<file path="src/rtl/wb_pkg.sv">
// Shared types and defaults for the writeback sequencer slice.
package wb_pkg;

   typedef enum logic [1:0] {
      ALU     = 2'b00,
      LOAD    = 2'b01,
      SIGNEXT = 2'b10,
      LINK    = 2'b11
   } wb_class_t;

   typedef enum logic [1:0] {
      IDLE     = 2'b00,
      WAIT_MEM = 2'b01,
      WRITE    = 2'b10
   } wb_state_t;

   localparam int unsigned MEM_TIMEOUT_DEFAULT = 255;

endpackage

</file>
<file path="src/rtl/wb_sequencer_if.sv">
// Request, memory-handshake and register-file writeback signals of the sequencer.
interface wb_sequencer_if;

   logic       req_valid;
   logic       req_ready;
   logic [1:0] req_class;
   logic       req_islwlr;
   logic [4:0] req_dest;
   logic       mem_data_valid;
   logic [1:0] select;
   logic       islwlr;
   logic       reg_write_en;
   logic [4:0] reg_write_addr;
   logic       stall;
   logic       mem_err;

   modport master (
      output req_valid, req_class, req_islwlr, req_dest, mem_data_valid,
      input  req_ready, select, islwlr, reg_write_en, reg_write_addr, stall, mem_err
   );

   modport slave (
      input  req_valid, req_class, req_islwlr, req_dest, mem_data_valid,
      output req_ready, select, islwlr, reg_write_en, reg_write_addr, stall, mem_err
   );

endinterface

</file>
<file path="src/rtl/wb_timeout_counter.sv">
// Saturating wait counter; expired is high once MEM_TIMEOUT cycles have been counted.
module wb_timeout_counter
   import wb_pkg::*;
#(
   parameter int unsigned MEM_TIMEOUT = MEM_TIMEOUT_DEFAULT
) (
   input  logic clk,
   input  logic reset,
   input  logic clear,
   input  logic enable,
   output logic expired
);

   localparam int unsigned CW = (MEM_TIMEOUT < 1) ? 1 : $clog2(MEM_TIMEOUT + 1);

   logic [CW-1:0] count;

   assign expired = (count == CW'(MEM_TIMEOUT));

   always_ff @(posedge clk) begin
      if (reset || clear) begin
         count <= '0;
      end else if (enable && !expired) begin
         count <= count + 1'b1;
      end
   end

endmodule

</file>
<file path="src/rtl/wb_sequencer.sv">
// Writeback sequencer: accepts ALU/LOAD/SIGNEXT/LINK requests and issues one
// register-file write each, waiting for memory data (with timeout) on loads.
module wb_sequencer
   import wb_pkg::*;
#(
   parameter int unsigned MEM_TIMEOUT = MEM_TIMEOUT_DEFAULT
) (
   input logic           clk,
   input logic           reset,
   wb_sequencer_if.slave bus
);

   wb_state_t  state;
   wb_state_t  state_nxt;
   wb_class_t  req_cls;
   wb_class_t  wb_cls;
   logic       wb_islwlr;
   logic [4:0] wb_dest;
   logic       ready;
   logic       stall_o;
   logic       wen;
   logic       accept;
   logic       load_accept;
   logic       in_wait;
   logic       tmo_expired;
   logic       mem_err_q;

   assign req_cls     = wb_class_t'(bus.req_class);
   assign accept      = bus.req_valid && ready;
   assign load_accept = accept && (req_cls == LOAD);
   assign in_wait     = (state == WAIT_MEM);

   wb_timeout_counter #(
      .MEM_TIMEOUT(MEM_TIMEOUT)
   ) u_timeout (
      .clk     (clk),
      .reset   (reset),
      .clear   (load_accept),
      .enable  (in_wait),
      .expired (tmo_expired)
   );

   always_ff @(posedge clk) begin
      if (reset) begin
         state <= IDLE;
      end else begin
         state <= state_nxt;
      end
   end

   // IDLE and WRITE share acceptance so back-to-back requests write every cycle.
   always_comb begin
      state_nxt = state;
      unique case (state)
         IDLE, WRITE: begin
            if (accept) begin
               state_nxt = (req_cls == LOAD) ? WAIT_MEM : WRITE;
            end else begin
               state_nxt = IDLE;
            end
         end
         WAIT_MEM: begin
            if (bus.mem_data_valid) begin
               state_nxt = WRITE;
            end else if (tmo_expired) begin
               state_nxt = IDLE;
            end
         end
         default: state_nxt = IDLE;
      endcase
   end

   always_comb begin
      ready   = 1'b1;
      stall_o = 1'b0;
      wen     = 1'b0;
      unique case (state)
         IDLE: ;
         WAIT_MEM: begin
            ready   = 1'b0;
            stall_o = 1'b1;
         end
         WRITE:    wen = (wb_dest != '0);
         default: ;
      endcase
   end

   always_ff @(posedge clk) begin
      if (reset) begin
         wb_cls    <= ALU;
         wb_islwlr <= 1'b0;
         wb_dest   <= '0;
      end else if (accept) begin
         wb_cls    <= req_cls;
         wb_islwlr <= bus.req_islwlr && (req_cls == LOAD);
         wb_dest   <= bus.req_dest;
      end
   end

   // Data arriving in the expiry cycle wins, so the error only latches without it.
   always_ff @(posedge clk) begin
      if (reset) begin
         mem_err_q <= 1'b0;
      end else if (in_wait && tmo_expired && !bus.mem_data_valid) begin
         mem_err_q <= 1'b1;
      end
   end

   assign bus.req_ready      = ready;
   assign bus.stall          = stall_o;
   assign bus.reg_write_en   = wen;
   assign bus.select         = wb_cls;
   assign bus.islwlr         = wb_islwlr;
   assign bus.reg_write_addr = wb_dest;
   assign bus.mem_err        = mem_err_q;

endmodule

</file>
<file path="src/flat_wrapper.sv">
// flat-port wrapper written by rule: the top's interface ports become plain ports
module wb_sequencer_flat import wb_pkg::*;
#(
   parameter int unsigned MEM_TIMEOUT = MEM_TIMEOUT_DEFAULT
)
  (clk, reset, bus_req_valid, bus_req_class, bus_req_islwlr, bus_req_dest, bus_mem_data_valid, bus_req_ready, bus_select, bus_islwlr, bus_reg_write_en, bus_reg_write_addr, bus_stall, bus_mem_err);
  wb_sequencer_if bus_i ();
  input logic clk;
  input logic reset;
  input wire logic [$bits(bus_i.req_valid)-1:0] bus_req_valid;
  input wire logic [$bits(bus_i.req_class)-1:0] bus_req_class;
  input wire logic [$bits(bus_i.req_islwlr)-1:0] bus_req_islwlr;
  input wire logic [$bits(bus_i.req_dest)-1:0] bus_req_dest;
  input wire logic [$bits(bus_i.mem_data_valid)-1:0] bus_mem_data_valid;
  output wire logic [$bits(bus_i.req_ready)-1:0] bus_req_ready;
  output wire logic [$bits(bus_i.select)-1:0] bus_select;
  output wire logic [$bits(bus_i.islwlr)-1:0] bus_islwlr;
  output wire logic [$bits(bus_i.reg_write_en)-1:0] bus_reg_write_en;
  output wire logic [$bits(bus_i.reg_write_addr)-1:0] bus_reg_write_addr;
  output wire logic [$bits(bus_i.stall)-1:0] bus_stall;
  output wire logic [$bits(bus_i.mem_err)-1:0] bus_mem_err;
  assign bus_i.req_valid = bus_req_valid;
  assign bus_i.req_class = bus_req_class;
  assign bus_i.req_islwlr = bus_req_islwlr;
  assign bus_i.req_dest = bus_req_dest;
  assign bus_i.mem_data_valid = bus_mem_data_valid;
  assign bus_req_ready = bus_i.req_ready;
  assign bus_select = bus_i.select;
  assign bus_islwlr = bus_i.islwlr;
  assign bus_reg_write_en = bus_i.reg_write_en;
  assign bus_reg_write_addr = bus_i.reg_write_addr;
  assign bus_stall = bus_i.stall;
  assign bus_mem_err = bus_i.mem_err;
  wb_sequencer #(.MEM_TIMEOUT(MEM_TIMEOUT)) u_core (.clk(clk), .reset(reset), .bus(bus_i));
endmodule
</file>
<file path="config.mk">
export PLATFORM = asap7
export DESIGN_NAME = wb_sequencer_flat
export DESIGN_NICKNAME = d
export VERILOG_FILES = /design/src/rtl/wb_pkg.sv /design/src/rtl/wb_sequencer_if.sv /design/src/rtl/wb_timeout_counter.sv /design/src/rtl/wb_sequencer.sv /design/src/flat_wrapper.sv
export SDC_FILE = /design/constraint.sdc
export NUM_CORES = 1
export LEC_CHECK = 0
export BUFFER_PORTS_ARGS = -buffer_cell BUFx4_ASAP7_75t_R
export CAP_MARGIN = 20
export CORE_MARGIN = 1.2
export CORE_UTILIZATION = 53
export CORNER = BC
export DETAILED_ROUTE_END_ITERATION = 8
export PLACE_DENSITY = 0.91
export SYNTH_ARGS = -nofsm -noshare
export SYNTH_HDL_FRONTEND = slang
export SYNTH_HIERARCHICAL = 1
export SYNTH_MINIMUM_KEEP_SIZE = 0
export SYNTH_SLANG_ARGS = --single-unit
</file>
<file path="constraint.sdc">
# times in ps, capacitances in fF
create_clock -name clk -period 184 [get_ports clk]
set_input_delay 36.8 -clock clk [delete_from_list [all_inputs] [get_ports clk]]
set_output_delay 36.8 -clock clk [all_outputs]
set_load 2 [all_outputs]
</file>
# Yosys cells after proc, flatten, opt, wreduce, memory -nomap -nowiden
# Cells that the tools add are included.
[totals]
out_inout_bits = 12
latchBits = 0
ram_bits = 0
wordCells = 32
rom_bits = 0
ff_bits = 19
n_memories = 0
inputBits = 12
[op_classes]
n_bitwise = 0
shift = 0
addsub = 1
mux = 8
n_mul = 0
eq_ne = 5
order_cmp = 0
n_reduce_logical = 12
n_div = 0
[op_table]
columns = ["op", "n"]
rows = [
  ["$add 8x1->8 const B", 1],
  ["$eq 8x8->1 const B", 1],
  ["$mux 2", 4],
  ["$logic_and 1x1->1", 6],
  ["$reduce_bool 5->1", 1],
  ["$eq 2x1->1 const B", 2],
  ["$pmux 2 s2", 1],
  ["$mux 1", 3],
  ["$ne 3x3->1 const B", 1],
  ["$eq 2x2->1 const B", 1],
  ["$logic_not 1->1", 2],
  ["$logic_not 2->1", 1],
  ["$reduce_or 2->1", 1],
  ["$logic_or 1x1->1", 1],
]

# Logic depth before layout (Yosys ltp)
# Gate-level depths: netlist of run 1.
[logic_depth]
ltp_word = 5
ltp_mapped = 6
depth_no_buf = 6

# Modules after synthesis
# The synthesis of run 1 kept the hierarchy.
[modules_own_cells]
columns = ["mod", "seq_area_each_um2", "area_per_inst_um2", "n_inst", "cells_per_inst"]
rows = [
  ["wb_sequencer", 3.208, 7.407, 1, 60],
  ["wb_timeout_counter", 2.333, 6.196, 1, 44],
]

# Worst setup path before layout of run 1
# No wires, ideal clock.
[synth_path]
path_kind = "reg-to-reg"
from = "register u_core.u_timeout.count[5]"
to = "register u_core.mem_err_q, in the netlist u_core/bus.mem_err"
required_time_ps = 168.9
t_arrival_ps = 144.5
path_slack_ps = 24.4
path_buffers = 0
stages_incl_launch_ff = 5
setup_time_ps = 15.1
cell_sequence = "DFFHQNx1 OR5x1 NOR2x2 AND4x2 OA21x2"
[synth_between]
elab_chain_len = 3
[synth_rtl]
columns = ["item", "line", "rtl"]
rows = [
  ["from (decl)", "wb_timeout_counter.sv:16", "logic [CW-1:0] count;"],
  ["from (signal assigned)", "wb_timeout_counter.sv:24", "count <= count + 1'b1;"],
  ["$eq 8x8->1", "wb_timeout_counter.sv:18", "assign expired = (count == CW'(MEM_TIMEOUT));"],
  ["named net u_core.tmo_expired", "wb_sequencer.sv:25", "logic tmo_expired;"],
  ["$logic_and 1x1->1 (2 in a row)", "wb_sequencer.sv:104", "end else if (in_wait && tmo_expired && !bus.mem_data_valid) begin"],
  ["to (signal assigned)", "wb_sequencer.sv:103", "mem_err_q <= 1'b0;"],
  ["to (signal assigned)", "wb_sequencer.sv:105", "mem_err_q <= 1'b1;"],
  ["to (decl)", "wb_sequencer.sv:26", "logic mem_err_q;"],
]
# The timed path passes the listed nets, and every way through them passes these cells.
# A chain may end at the register's enable or synchronous reset.

# Worst setup path after layout of run 1
[layout_path]
from = "register u_core.wb_dest[2], in the netlist u_core/bus.reg_write_addr[2]"
to = "output port bus_reg_write_en"
[layout_between]
elab_chain_len = 2
[layout_rtl]
columns = ["item", "line", "rtl"]
rows = [
  ["from (decl)", "wb_sequencer.sv:18", "logic [4:0] wb_dest;"],
  ["from (signal assigned)", "wb_sequencer.sv:96", "wb_dest <= bus.req_dest;"],
  ["$reduce_bool 5->1", "wb_sequencer.sv:83", "WRITE: wen = (wb_dest != '0);"],
  ["$mux 1", "wb_sequencer.sv:77", "unique case (state)"],
  ["to (decl)", "flat_wrapper.sv:18", "output wire logic [$bits(bus_i.reg_write_en)-1:0] bus_reg_write_en;"],
]
# Every way passes these cells.

==> summary.md, run 1 <==
| Metric | Value |
|---|---|
| Worst Slack Setup Final | 2.489 ps |
| Worst-path cell chain | INVx1 > OR4x1 > OA211x2 > BUFx6f |
| PortBufs | 23 |
| Ranking of synthesized cells by area | DFFHQNx1 (41%), OA211x2 (8.6%), AOI211x1 (5.1%) |
| Worst-Margin Slew | ~48 ps |
| Clock Tree Buf Depth | 2 |
| Critical path launch point type | flop |
| Num rows | 18 |
| Synth warnings | 34 |
| Post-Syn Area | between 10 and 15 um^2 |
| Hold Buf Count CTS | 0 |
| Final core utilization | 72.04% |
| Leak | approximately 11 nW |
| Sw Pwr | 74.80 uW |
| Max incr delay on CP | 38 ps |
| Crit path capture type | primary output |
| Synth area leader | DFFHQNx1 |
| Post-layout net count | 147 |
| Pin count of the biggest net entering global routing | 12 |
| First-pass DRT Iterations | 2 |
| Mapped Avg Cell Area | between 0.1 and 0.15 um^2 |
| Cell-internal power | 223.0 uW |
| Vias/cell | 6.135 |
| Die H | between 7 and 8 um |
| CTS tree | built |
| Worst min path class | in2reg |
| Peak VDD IR | approximately 7.8 mV |
| Clock power share | 25.5% |
| Mapped Nets | about 120 |
| Post-synthesis sequential area ratio | 40.73% |
| Global route total overflow | 0 |
| Final ANT Viol Nets | 0 |
| Slew Limit Headroom | 85.15% |
| PD cells | 16940 nW/um^2 |
| Core box area | 24.41 um^2 |
| Post-Route WL | approximately 260 um |
| Max Clk Rate | between 5000 and 6000 MHz |
| # diodes | 0 |
| Synth Instances | 104 |
| Status | complete, no violations |
| Vias in the first global route | 1034 |
| CP required | 147 ps |
| Htree depth | 1 |
| CTS sink count | 19 |
| Setup TNS | 0 ps |
| Clock Pin Slew Worst Setup and Hold Paths | approximately 25 ps |
| Worst skew pair latency | between 30 and 40 ps |
| Seq pwr share | 55.2% |
| DRC violations left | 0 |
| Tot Pwr | 297.8 uW |
| CP arrival | 145 ps |
| Die area | 55.74 um^2 |
| Most numerous cell in the Yosys netlist | DFFHQNx1 |
| Crit share post-route | a little over nine tenths |
| RSZ-0062 raised after global routing | yes |
| Slew Viols, Final | 0 |
| GRT Resource Usage Total | 5.778% |
| Async S/R FF share, synth | 0% |
| Fraction of layout cells with a size suffix above 1 | 51.49% |
| Crit path time final | 181.5 ps |
| Via count | between 1000 and 1500 |
| Worst path top cell family by delay | flip-flops |
| Primary FF master, synth | DFFHQNx1 |
| Slowest stage cell, crit path | DFFHQNx1 |
| Io pins | 24 |
| Commonest cells in the netlist | DFFHQNx1 (19), INVx1 (16), OA211x2 (10), OR2x2 (7), NOR2x1 (6) |
| Crit Path Class | reg2out |
| M2 Wirelength | about 100 um |
| Worst Skew | between 3 and 4 ps |
| First-pass GRT wire length | 431 um |
| Buf/Inv on CP | 2 |
| Pre-CTS setup slack | roughly 22 ps |
| Combinational power share | 19.3% |
| Share of the synthesized area in the top cell type | 40.73% |
| CTS Root Cell | BUFx2 |
| Gpl congestion | 0.4927 |
| CP max FO | 3 |
| DP HPWL | 204.7 um |
| M4 routed wirelength | 20 um |
| Iter 0 DRT Violations | 19 |
| Die width | 7.466 um |
| Starting Density | between 50% and 60% |
| Synthesis-stage register bit count | 19 |
| Setup violators final | 0 |
| Switch share | around a quarter |
| Final Instance Area | about 18 um^2 |
| Wire length per cell | about 1.5 um |
| Netlist cell types | 30 |
| Final hold violations | 0 |
| Area grow syn2layout | 29.26% |
| Wire length on M3 | 125 um |
| MaxCap Viol Count | 0 |
| Post-DP Area | 16.99 um^2 |
| CTS buffer count | 3 |
==> final timing paths <==
path                                                    from                         to  slack [ps]  cells after the start
worst min register to register     u_core/u_timeout/count[4]  u_core/u_timeout/count[4]          47                      1
worst max-delay path            u_core/bus.reg_write_addr[2]           bus_reg_write_en           2                      4
worst max register to register     u_core/u_timeout/count[6]         u_core/bus.mem_err          26                      4
worst min-delay path                                   reset            u_core/state[0]          16                      2
==> sequential cells by signal (all words and copies together) (netlist names) <==
name                       flops
u_core/state                   2
u_core/bus.mem_err             1
u_core/u_timeout/count         8
u_core/bus.select              2
u_core/bus.reg_write_addr      5
u_core/bus.islwlr              1
==> cells in the final DEF, fill, tap and decap left out, drive strengths merged <==
cell type / synthesis / routed
BUF: 3 / 33
INV: 20 / 20
DFFHQN: 19 / 19
OA211: 10 / 10
OR2: 8 / 8
NOR2: 7 / 7
OR3: 5 / 5
OA21: 4 / 4
AOI211: 4 / 4
NAND2: 4 / 4
AND4: 4 / 4
OR4: 2 / 2
AND3: 2 / 2
AND2: 2 / 2
OAI21: 2 / 2
AND5: 2 / 2
AO21: 2 / 2
AO33: 1 / 1
OA33: 1 / 1
OR5: 1 / 1
NOR3: 1 / 1
==> kinds of logic after synthesis <==
group | share of synthesized area [%]
AO/OA/AOI/OAI | 21.97
AND/OR/NAND/NOR | 27.55
buffers and inverters | 9.753
flip-flops | 40.73
==> worst register-to-register path: cells and delay by family (launching register included) <==
family	cells	stage delay, ps
simple gates	3	88
compound gates	1	16
flops	1	49
==> power groups by stage <==
stage / Combinational, mW / Clock, mW / Sequential [mW]
6_report: 0.0573 / 0.0760 / 0.164
5_1_grt: 0.0597 / 0.0827 / 0.165
4_1_cts: 0.0559 / 0.0777 / 0.165
3_5_place_dp: 0.0546 / 0 / 0.171
3_3_place_gp: 0.0541 / 0 / 0.171
2_1_floorplan: 0.0338 / 0 / 0.170
==> per-layer routing <==
layer	vias up	global-route usage (%)	share of wire, %
M1	421	-	-
M2	537	12.78	39
M3	67	10.93	48
M4	18	1.521	7.6
M5	0	3.044	5.3
M6	0	0	0
M7	-	0	0
==> final cells by class <==
cell class	instances	area [um^2]
repair buffers	29	2.974
flip-flops and latches	19	5.555
fillers	123	6.823
inverters	20	0.9769
well taps	36	1.050
clock buffers	4	0.2916
multi-input cells	62	6.736
==> per-stage QoR <==
stage                     instances  hold WS [ps]
after floorplan                 104         33.11
after global placement          164         45.26
after detailed placement        164         45.08
after CTS                       169         16.14
after global routing            170         14.62
final                           170         15.52
==> timing repair <==
| action | 4_1_cts | 5_1_grt |
|---|---|---|
| setup endpoints to repair | 2 | 2 |
| pin swaps | 0 | 1 |
| resized for setup | 2 | 2 |
| setup buffers | 1 | 1 |
No activity file was read; power rests on OpenSTA's default activity.
==> run 2, diff against run 1 <==
Settings changed: CELL_PAD_IN_SITES_DETAIL_PLACEMENT set to 0, CELL_PAD_IN_SITES_GLOBAL_PLACEMENT set to 1, CORE_UTILIZATION 53 to 41.
==> run 2 against run 1 <==
Net effect: highest routed layer unchanged; setup slack better by 0.53 ps; die area up 19%; count of clock-buffer cells in the layout unchanged; total power grew 12%; clock skew up 0.36 ps; sequential power barely moved; via count decreased by 0.48%; largest power group unchanged.
==> summary.md, run 2 (synthesis results as in run 1) <==
| Metric | Value |
|---|---|
| Status | complete, no violations |
| Total area of sequential cells | 5.570 um^2 (+0.26%) |
| Most Crowded Layer GR | M2 |
| Clock Tree Buf Depth | 2 (unchanged) |
| CTS sink count | 19 (unchanged) |
| RSZ-0062 raised after global routing | yes |
| Worst Slack Setup Final | 3.022 ps (+0.5330 ps) |
| Worst-Margin Slew | 45.08 ps (-2.441 ps) |
| Seq pwr share | 49.2% (-6.0 points) |
| CP arrival | 144 ps (about the same) |
| Htree depth | 1 (unchanged) |
| M4 Usage GRT | 1.403% (-0.12 points) |
| # diodes | 0 (unchanged) |
| Tot Pwr | 334.8 uW (+12%) |
| Final hold violations | 0 (unchanged) |
| Critical path launch point type | flop |
| First-pass DRT Iterations | 3 (+1) |
| Crit Path Class | reg2out |
| PD cells | 18520 nW/um^2 (+9.3%) |
| Worst hold slack | 16.04 ps (+0.5244 ps) |
| CP max FO | 2 (-1) |
| Max reg flops | 8 (unchanged) |
| Max Clk Rate | 5526 MHz (+0.29%) |
| Crit share post-route | 98.36% (-0.29 points) |
| Switch share | 23.87% (-1.2 points) |
| CTS tree | built |
| Hold Path Stages | 2 (unchanged) |
| Commonest non-fill, non-tap cell in the layout | BUFx4 |
| Worst skew pair latency | 34 ps (about the same) |
| Core box area | 30.62 um^2 (+25%) |
| Final Non-Filler Cells | 177 (+4.1%) |
| Post-layout net count | 150 (+2.0%) |
| Filler cell count | 159 (+29%) |
| M2 Wirelength | 103 um (+2.0%) |
| Hold path endpoint | u_core/state[0] |
| Worst Skew | 3.419 ps (+0.3626 ps) |
| Final ANT Viol Nets | 0 (unchanged) |
| Num rows | 20 (+2) |
| Slew Viols, Final | 0 (unchanged) |
| Die area | 66.59 um^2 (+19%) |
| Grt M2 use | 10.85% (-1.9 points) |
| Worst min path class | in2reg |
| Commonest cells after routing, fill and taps aside | BUFx4 (22), DFFHQNx1 (17), INVx1 (15), OA211x2 (10), BUFx3 (9) |
| Reg2reg setup slack | 28 ps (+2 ps) |
| Gpl congestion | 0.5054 (+2.6%) |
| First-pass GRT wire length | 428 um (-0.70%) |
| Pin count of the biggest net entering global routing | 12 (unchanged) |
| Reg with most FFs | u_core/u_timeout/count |
| Sw Pwr | 79.93 uW (+6.9%) |
| M4 routed wirelength | 15 um (-25%) |
| Die width | 8.160 um (+9.3%) |
| PortBufs | 23 (unchanged) |
| Vias/cell | 5.864 (-4.4%) |
| FF-to-FF End | u_core/bus.mem_err |
| Cell-internal power | 254.9 uW (+14%) |
| Wire length on M3 | 132 um (+5.6%) |
| GRT Resource Usage Total | 4.930% (-0.85 points) |
| Via count | 1038 (-0.48%) |
| Area of the multi-input gates | 6.736 um^2 (unchanged) |
| CP required | 147 ps (about the same) |
| M3 global-route usage | 9.362% (-1.6 points) |
| Clock Pin Slew Worst Setup and Hold Paths | 24 ps (about the same) |
| Pre-CTS setup slack | 21.72 ps (-0.08560 ps) |
| Hold Startpoint | reset |
| DRC violations left | 0 (unchanged) |
| Global route total overflow | 0 (unchanged) |
| CTS Root Cell | BUFx2 |
| Worst r2r src | u_core/u_timeout/count[6] |
| Starting Density | 44.43% (-11 points) |
| Setup TNS | 0 ps (unchanged) |
| MaxCap Viol Count | 0 (unchanged) |
| Slew Limit Headroom | 85.91% (+0.76 points) |
| DP HPWL | 201.6 um (-1.5%) |
| Crit path time final | 181.0 ps (-0.5330 ps) |
| Die H | 8.160 um (+9.3%) |
| Vias in the first global route | 1010 (-2.3%) |
| Leak | 11.52 nW (+2.7%) |
| Area grow syn2layout | 32.91% |
| CTS buffer count | 3 (unchanged) |
| Placed Instances | 168 (+2.4%) |
| Setup violators final | 0 (unchanged) |
| Crit path capture type | primary output |
| Combinational power share | 17.8% (-1.5 points) |
| Fraction of layout cells with a size suffix above 1 | 54.01% (+2.5 points) |
| Wire length per cell | 1.497 um (-2.9%) |
| Clock power share | 32.9% (+7.4 points) |
| Peak VDD IR | 9.761 mV (+25%) |
| Io pins | 24 (unchanged) |
| Hold Buf Count CTS | 0 (unchanged) |
| Iter 0 DRT Violations | 31 (+12) |
| Post-Route WL | 265 um (+1.1%) |
| R2R cell count | 4 (unchanged) |
run 2: what timing repair did:
item | 4_1_cts | 5_1_grt
pin swaps | 1 | 2
setup endpoints to repair | 1 | 2
setup buffers | 2 | 3
resized for setup | 1 | 4
run 2: stage by stage:
step | instance area [um^2] | utilization [%]
6_report | 18.08 | 59.05
4_1_cts | 17.74 | 57.95
2_1_floorplan | 13.60 | -
3_3_place_gp | 17.10 | 55.86
5_1_grt | 18.08 | 59.05
3_5_place_dp | 17.10 | 55.86
run 2: how the worst max path moves through the flow:
stage,slack (ps),from,endpoint
2_1_floorplan,24,u_core/u_timeout/count[5],u_core/bus.mem_err
3_3_place_gp,21,bus_req_valid,u_core/u_timeout/count[3]
3_5_place_dp,22,bus_req_valid,u_core/u_timeout/count[3]
4_1_cts,0.1,u_core/state[0],bus_stall
5_1_grt,-2,u_core/bus.reg_write_addr[0],bus_reg_write_en
6_report,3,u_core/bus.reg_write_addr[0],bus_reg_write_en
run 2: worst max-delay path, cell delays in order (launching register included):
cell,delay (ps)
DFFHQNx1,41
INVx2,7
OR4x1,26
OA211x2,23
BUFx6f,13
run 2: power groups by stage:
stage	sequential, mW	combinational [mW]	clock (mW)
floorplan	0.170	0.0338	0
global placement	0.171	0.0545	0
global route	0.165	0.0624	0.116
finish	0.165	0.0597	0.110
detailed placement	0.171	0.0549	0
CTS	0.165	0.0570	0.111
run 2: layout make-up:
type | count | area share (%)
Sequential cell | 19 | 30.81
Clock buffer | 4 | 2.500
Multi-Input combinational cell | 62 | 37.26
Inverter | 20 | 5.403
Tap cell | 40 | 6.452
Timing Repair Buffer | 32 | 17.58
run 2: routing by layer:
layer  up-vias  share of wire [%]
M1         427                  -
M2         547                 39
M3          45                 50
M4          19                5.7
M5           0                5.3
M6           0                  0
M7           -                  0
==> run 3, diff against run 2 <==
Settings changed: ABC_AREA set to 1, CORE_ASPECT_RATIO set to 0.5, CORE_UTILIZATION 41 to 42, PLACE_DENSITY 0.91 to 0.92.
==> run 3 against run 2 <==
Net effect: register-to-register slack lost 7 ps; synthesized cell count grew 21%; setup slack gained 4.4 ps; hold slack lost 1.3 ps; fmax grew 2.5%; global-route usage shrank 0.47 points; sequential share of layout area shrank 2.8 points; sequential power is essentially flat; first-iteration DRC count grew 16%; combinational power grew 12%; largest power group unchanged; utilization shrank 1.8 points; routed wire length shrank 7.2%.
==> summary.md, run 3 <==
| Metric | Value |
|---|---|
| Post-CTS Resized | 0 (-1) |
| GRT Resource Usage Total | 4.462% (-0.47 points) |
| Die width | 11.01 um (+35%) |
| M4 routed wirelength | 13 um (-13%) |
| Area grow syn2layout | 27.08% |
| CTS sink count | 19 (unchanged) |
| Ranking of synthesized cells by area | DFFHQNx1 (36%), NOR2x1 (15%), OAI21x1 (9.7%) |
| Clock Tree Buf Depth | 2 (unchanged) |
| Critical path launch point type | flop |
| Placed Instances | 183 (+8.9%) |
| Pin count of the biggest net entering global routing | 12 (unchanged) |
| Wire length per cell | 1.302 um (-13%) |
| Global route total overflow | 0 (unchanged) |
| First-pass DRT Iterations | 2 (-1) |
| Commonest cells in the netlist | NOR2x1 (26), INVx1 (22), DFFHQNx1 (19), OAI21x1 (13), NAND2x1 (9) |
| MaxCap Viol Count | 0 (unchanged) |
| Reg2reg setup slack | 21 ps (-7 ps) |
| Die H | 6.703 um (-18%) |
| Synth Instances | 126 (+21%) |
| Seq pwr share | 48.3% (-0.9 points) |
| Synth area leader | DFFHQNx1 |
| PD cells | 17260 nW/um^2 (-6.8%) |
| Mapped Avg Cell Area | 0.1235 um^2 (-5.6%) |
| DP HPWL | 205.8 um (+2.1%) |
| Die area | 73.77 um^2 (+11%) |
| # diodes | 0 (unchanged) |
| Commonest non-fill, non-tap cell in the layout | NOR2x1 |
| CP max FO | 4 (+2) |
| CTS buffer count | 3 (unchanged) |
| CP arrival | 140 ps (-4 ps) |
| Core box area | 34.55 um^2 (+13%) |
| Primary FF master, synth | DFFHQNx1 |
| Total area of sequential cells | 5.540 um^2 (-0.52%) |
| Mapped Nets | 138 (+19%) |
| Slew Limit Headroom | 79.32% (-6.6 points) |
| Critical Path Source | u_core/state[0] |
| Buf/Inv on CP | 2 (unchanged) |
| Most numerous cell in the Yosys netlist | NOR2x1 |
| Leak | 11.68 nW (+1.5%) |
| Filler cell count | 180 (+13%) |
| R2R cell count | 7 (+3) |
| Sw Pwr | 90.48 uW (+13%) |
| Crit path time final | 176.6 ps (-4.382 ps) |
| Reg with most FFs | u_core/u_timeout/count |
| Htree depth | 1 (unchanged) |
| Final hold violations | 0 (unchanged) |
| Worst min path class | in2reg |
| Setup TNS | 0 ps (unchanged) |
| Worst skew pair latency | 34 ps (about the same) |
| First-pass GRT wire length | 427 um (-0.23%) |
| Crit path capture type | primary output |
| Fraction of layout cells with a size suffix above 1 | 32.08% (-22 points) |
| Share of the synthesized area in the top cell type | 35.61% (-5.1 points) |
| Worst Skew | 3.300 ps (-0.1190 ps) |
| CTS tree | built |
| Setup violators final | 0 (unchanged) |
| Cell count along the critical path | 4 (unchanged) |
| CP required | 147 ps (about the same) |
| Post-Syn Area | 15.56 um^2 (+14%) |
| Synthesis-stage register bit count | 19 (unchanged) |
| Vias/cell | 5.603 (-4.5%) |
| Pre-CTS setup slack | 21.94 ps (+0.2203 ps) |
| Crit share post-route | 95.98% (-2.4 points) |
| Slowest stage cell, crit path | DFFHQNx1 |
| Io pins | 24 (unchanged) |
| Netlist cell types | 23 (-23%) |
| RSZ-0062 raised after global routing | no |
| Cell-internal power | 250.7 uW (-1.6%) |
| FF-to-FF End | u_core/u_timeout/count[5] |
| Wire length on M3 | 115 um (-13%) |
| Post-Route WL | 246 um (-7.2%) |
| Iter 0 DRT Violations | 36 (+16%) |
| Num rows | 15 (-25%) |
| Async S/R FF share, synth | 0% (unchanged) |
| Post-synthesis sequential area ratio | 35.61% (-5.1 points) |
| PortBufs | 23 (unchanged) |
| Worst r2r src | u_core/state[1] |
| Final ANT Viol Nets | 0 (unchanged) |
| Crit Path Class | reg2out |
| Worst-path cell chain | BUFx3 > NAND2x1 > AOI21x1 > BUFx4 |
| CTS Root Cell | BUFx2 |
| Clock Pin Slew Worst Setup and Hold Paths | 26 ps (+2 ps) |
| Clock power share | 32.1% (-0.8 points) |
| Worst hold slack | 14.72 ps (-1.318 ps) |
| Synth warnings | 34 (unchanged) |
| Status | complete, no violations |
| Switch share | 26.52% (+2.6 points) |
| Gpl congestion | 0.5273 (+4.3%) |
| Worst Slack Setup Final | 7.404 ps (+4.382 ps) |
| Worst setup endpoint | bus_reg_write_en |
| Peak VDD IR | 3.443 mV (-65%) |
| DRC violations left | 0 (unchanged) |
| Commonest cells after routing, fill and taps aside | NOR2x1 (26), BUFx4 (23), INVx1 (22), DFFHQNx1 (19), OAI21x1 (13) |
| Worst-Margin Slew | 66.19 ps (+21.11 ps) |
| Area of the multi-input gates | 8.792 um^2 (+31%) |
| Vias in the first global route | 1049 (+3.9%) |
| Final Non-Filler Cells | 189 (+6.8%) |
| Starting Density | 45.02% (+0.59 points) |
| Slew Viols, Final | 0 (unchanged) |
| Post-layout net count | 172 (+15%) |
| Max Clk Rate | 5663 MHz (+2.5%) |
| Max reg flops | 8 (unchanged) |
| M2 Wirelength | 99 um (-3.9%) |
| Via count | 1059 (+2.0%) |
| Combinational power share | 19.6% (+1.8 points) |
| Worst path top cell family by delay | flip-flops |
| Hold Buf Count CTS | 0 (unchanged) |
| Max incr delay on CP | 46 ps (+5 ps) |
run 3: routing by layer:
layer | global-route usage (%) | vias up | share of wire (%)
M1 | - | 457 | -
M3 | 8.774 | 42 | 47
M7 | 0 | - | 0
M4 | 1.241 | 19 | 5.3
M5 | 2.133 | 0 | 6.9
M2 | 9.663 | 541 | 40
M6 | 0 | 0 | 0
run 3: power by group through the flow:
stage / Clock, mW / Combinational [mW] / Sequential (mW)
after floorplan: 0 / 0.0404 / 0.171
after global placement: 0 / 0.0662 / 0.171
after detailed placement: 0 / 0.0664 / 0.171
after CTS: 0.111 / 0.0669 / 0.165
after global routing: 0.115 / 0.0705 / 0.165
final: 0.109 / 0.0670 / 0.165
run 3: area by class of cell:
class | instances | share of cell area [%]
Timing Repair Buffer | 30 | 14.97
Inverter | 25 | 5.826
Clock buffer | 4 | 2.286
Sequential cell | 19 | 28.02
Multi-Input combinational cell | 81 | 44.47
Tap cell | 30 | 4.425
run 3: worst min-delay path by stage:
stage | cells after the start | to | start | slack [ps]
after floorplan | 1 | u_core/bus.mem_err | u_core/bus.mem_err | 35
after global placement | 1 | u_core/bus.mem_err | u_core/bus.mem_err | 36
after detailed placement | 1 | u_core/bus.mem_err | u_core/bus.mem_err | 37
after CTS | 2 | u_core/bus.mem_err | reset | 14
after global routing | 2 | u_core/bus.mem_err | reset | 14
final | 2 | u_core/bus.mem_err | reset | 15
run 3: repair_timing:
item                                    in CTS  in global routing
gates cloned                                 0                  0
setup buffers                                1                  2
endpoints found under the setup margin       2                  1
run 3: logic make-up after synthesis:
logic type	share of synthesized area, %
AO/OA/AOI/OAI	17.99
XOR/XNOR	2.062
buffers and inverters	7.873
flip-flops	35.61
AND/OR/NAND/NOR	36.46
run 3: metrics by stage:
stage	utilization [%]	power, mW	instance area [um^2]
final	57.22	0.3412	19.77
after global routing	57.22	0.3503	19.77
after CTS	56.71	0.3427	19.60
after detailed placement	55.40	0.2374	19.14
after global placement	55.40	0.2372	19.14
after floorplan	-	0.2115	15.56
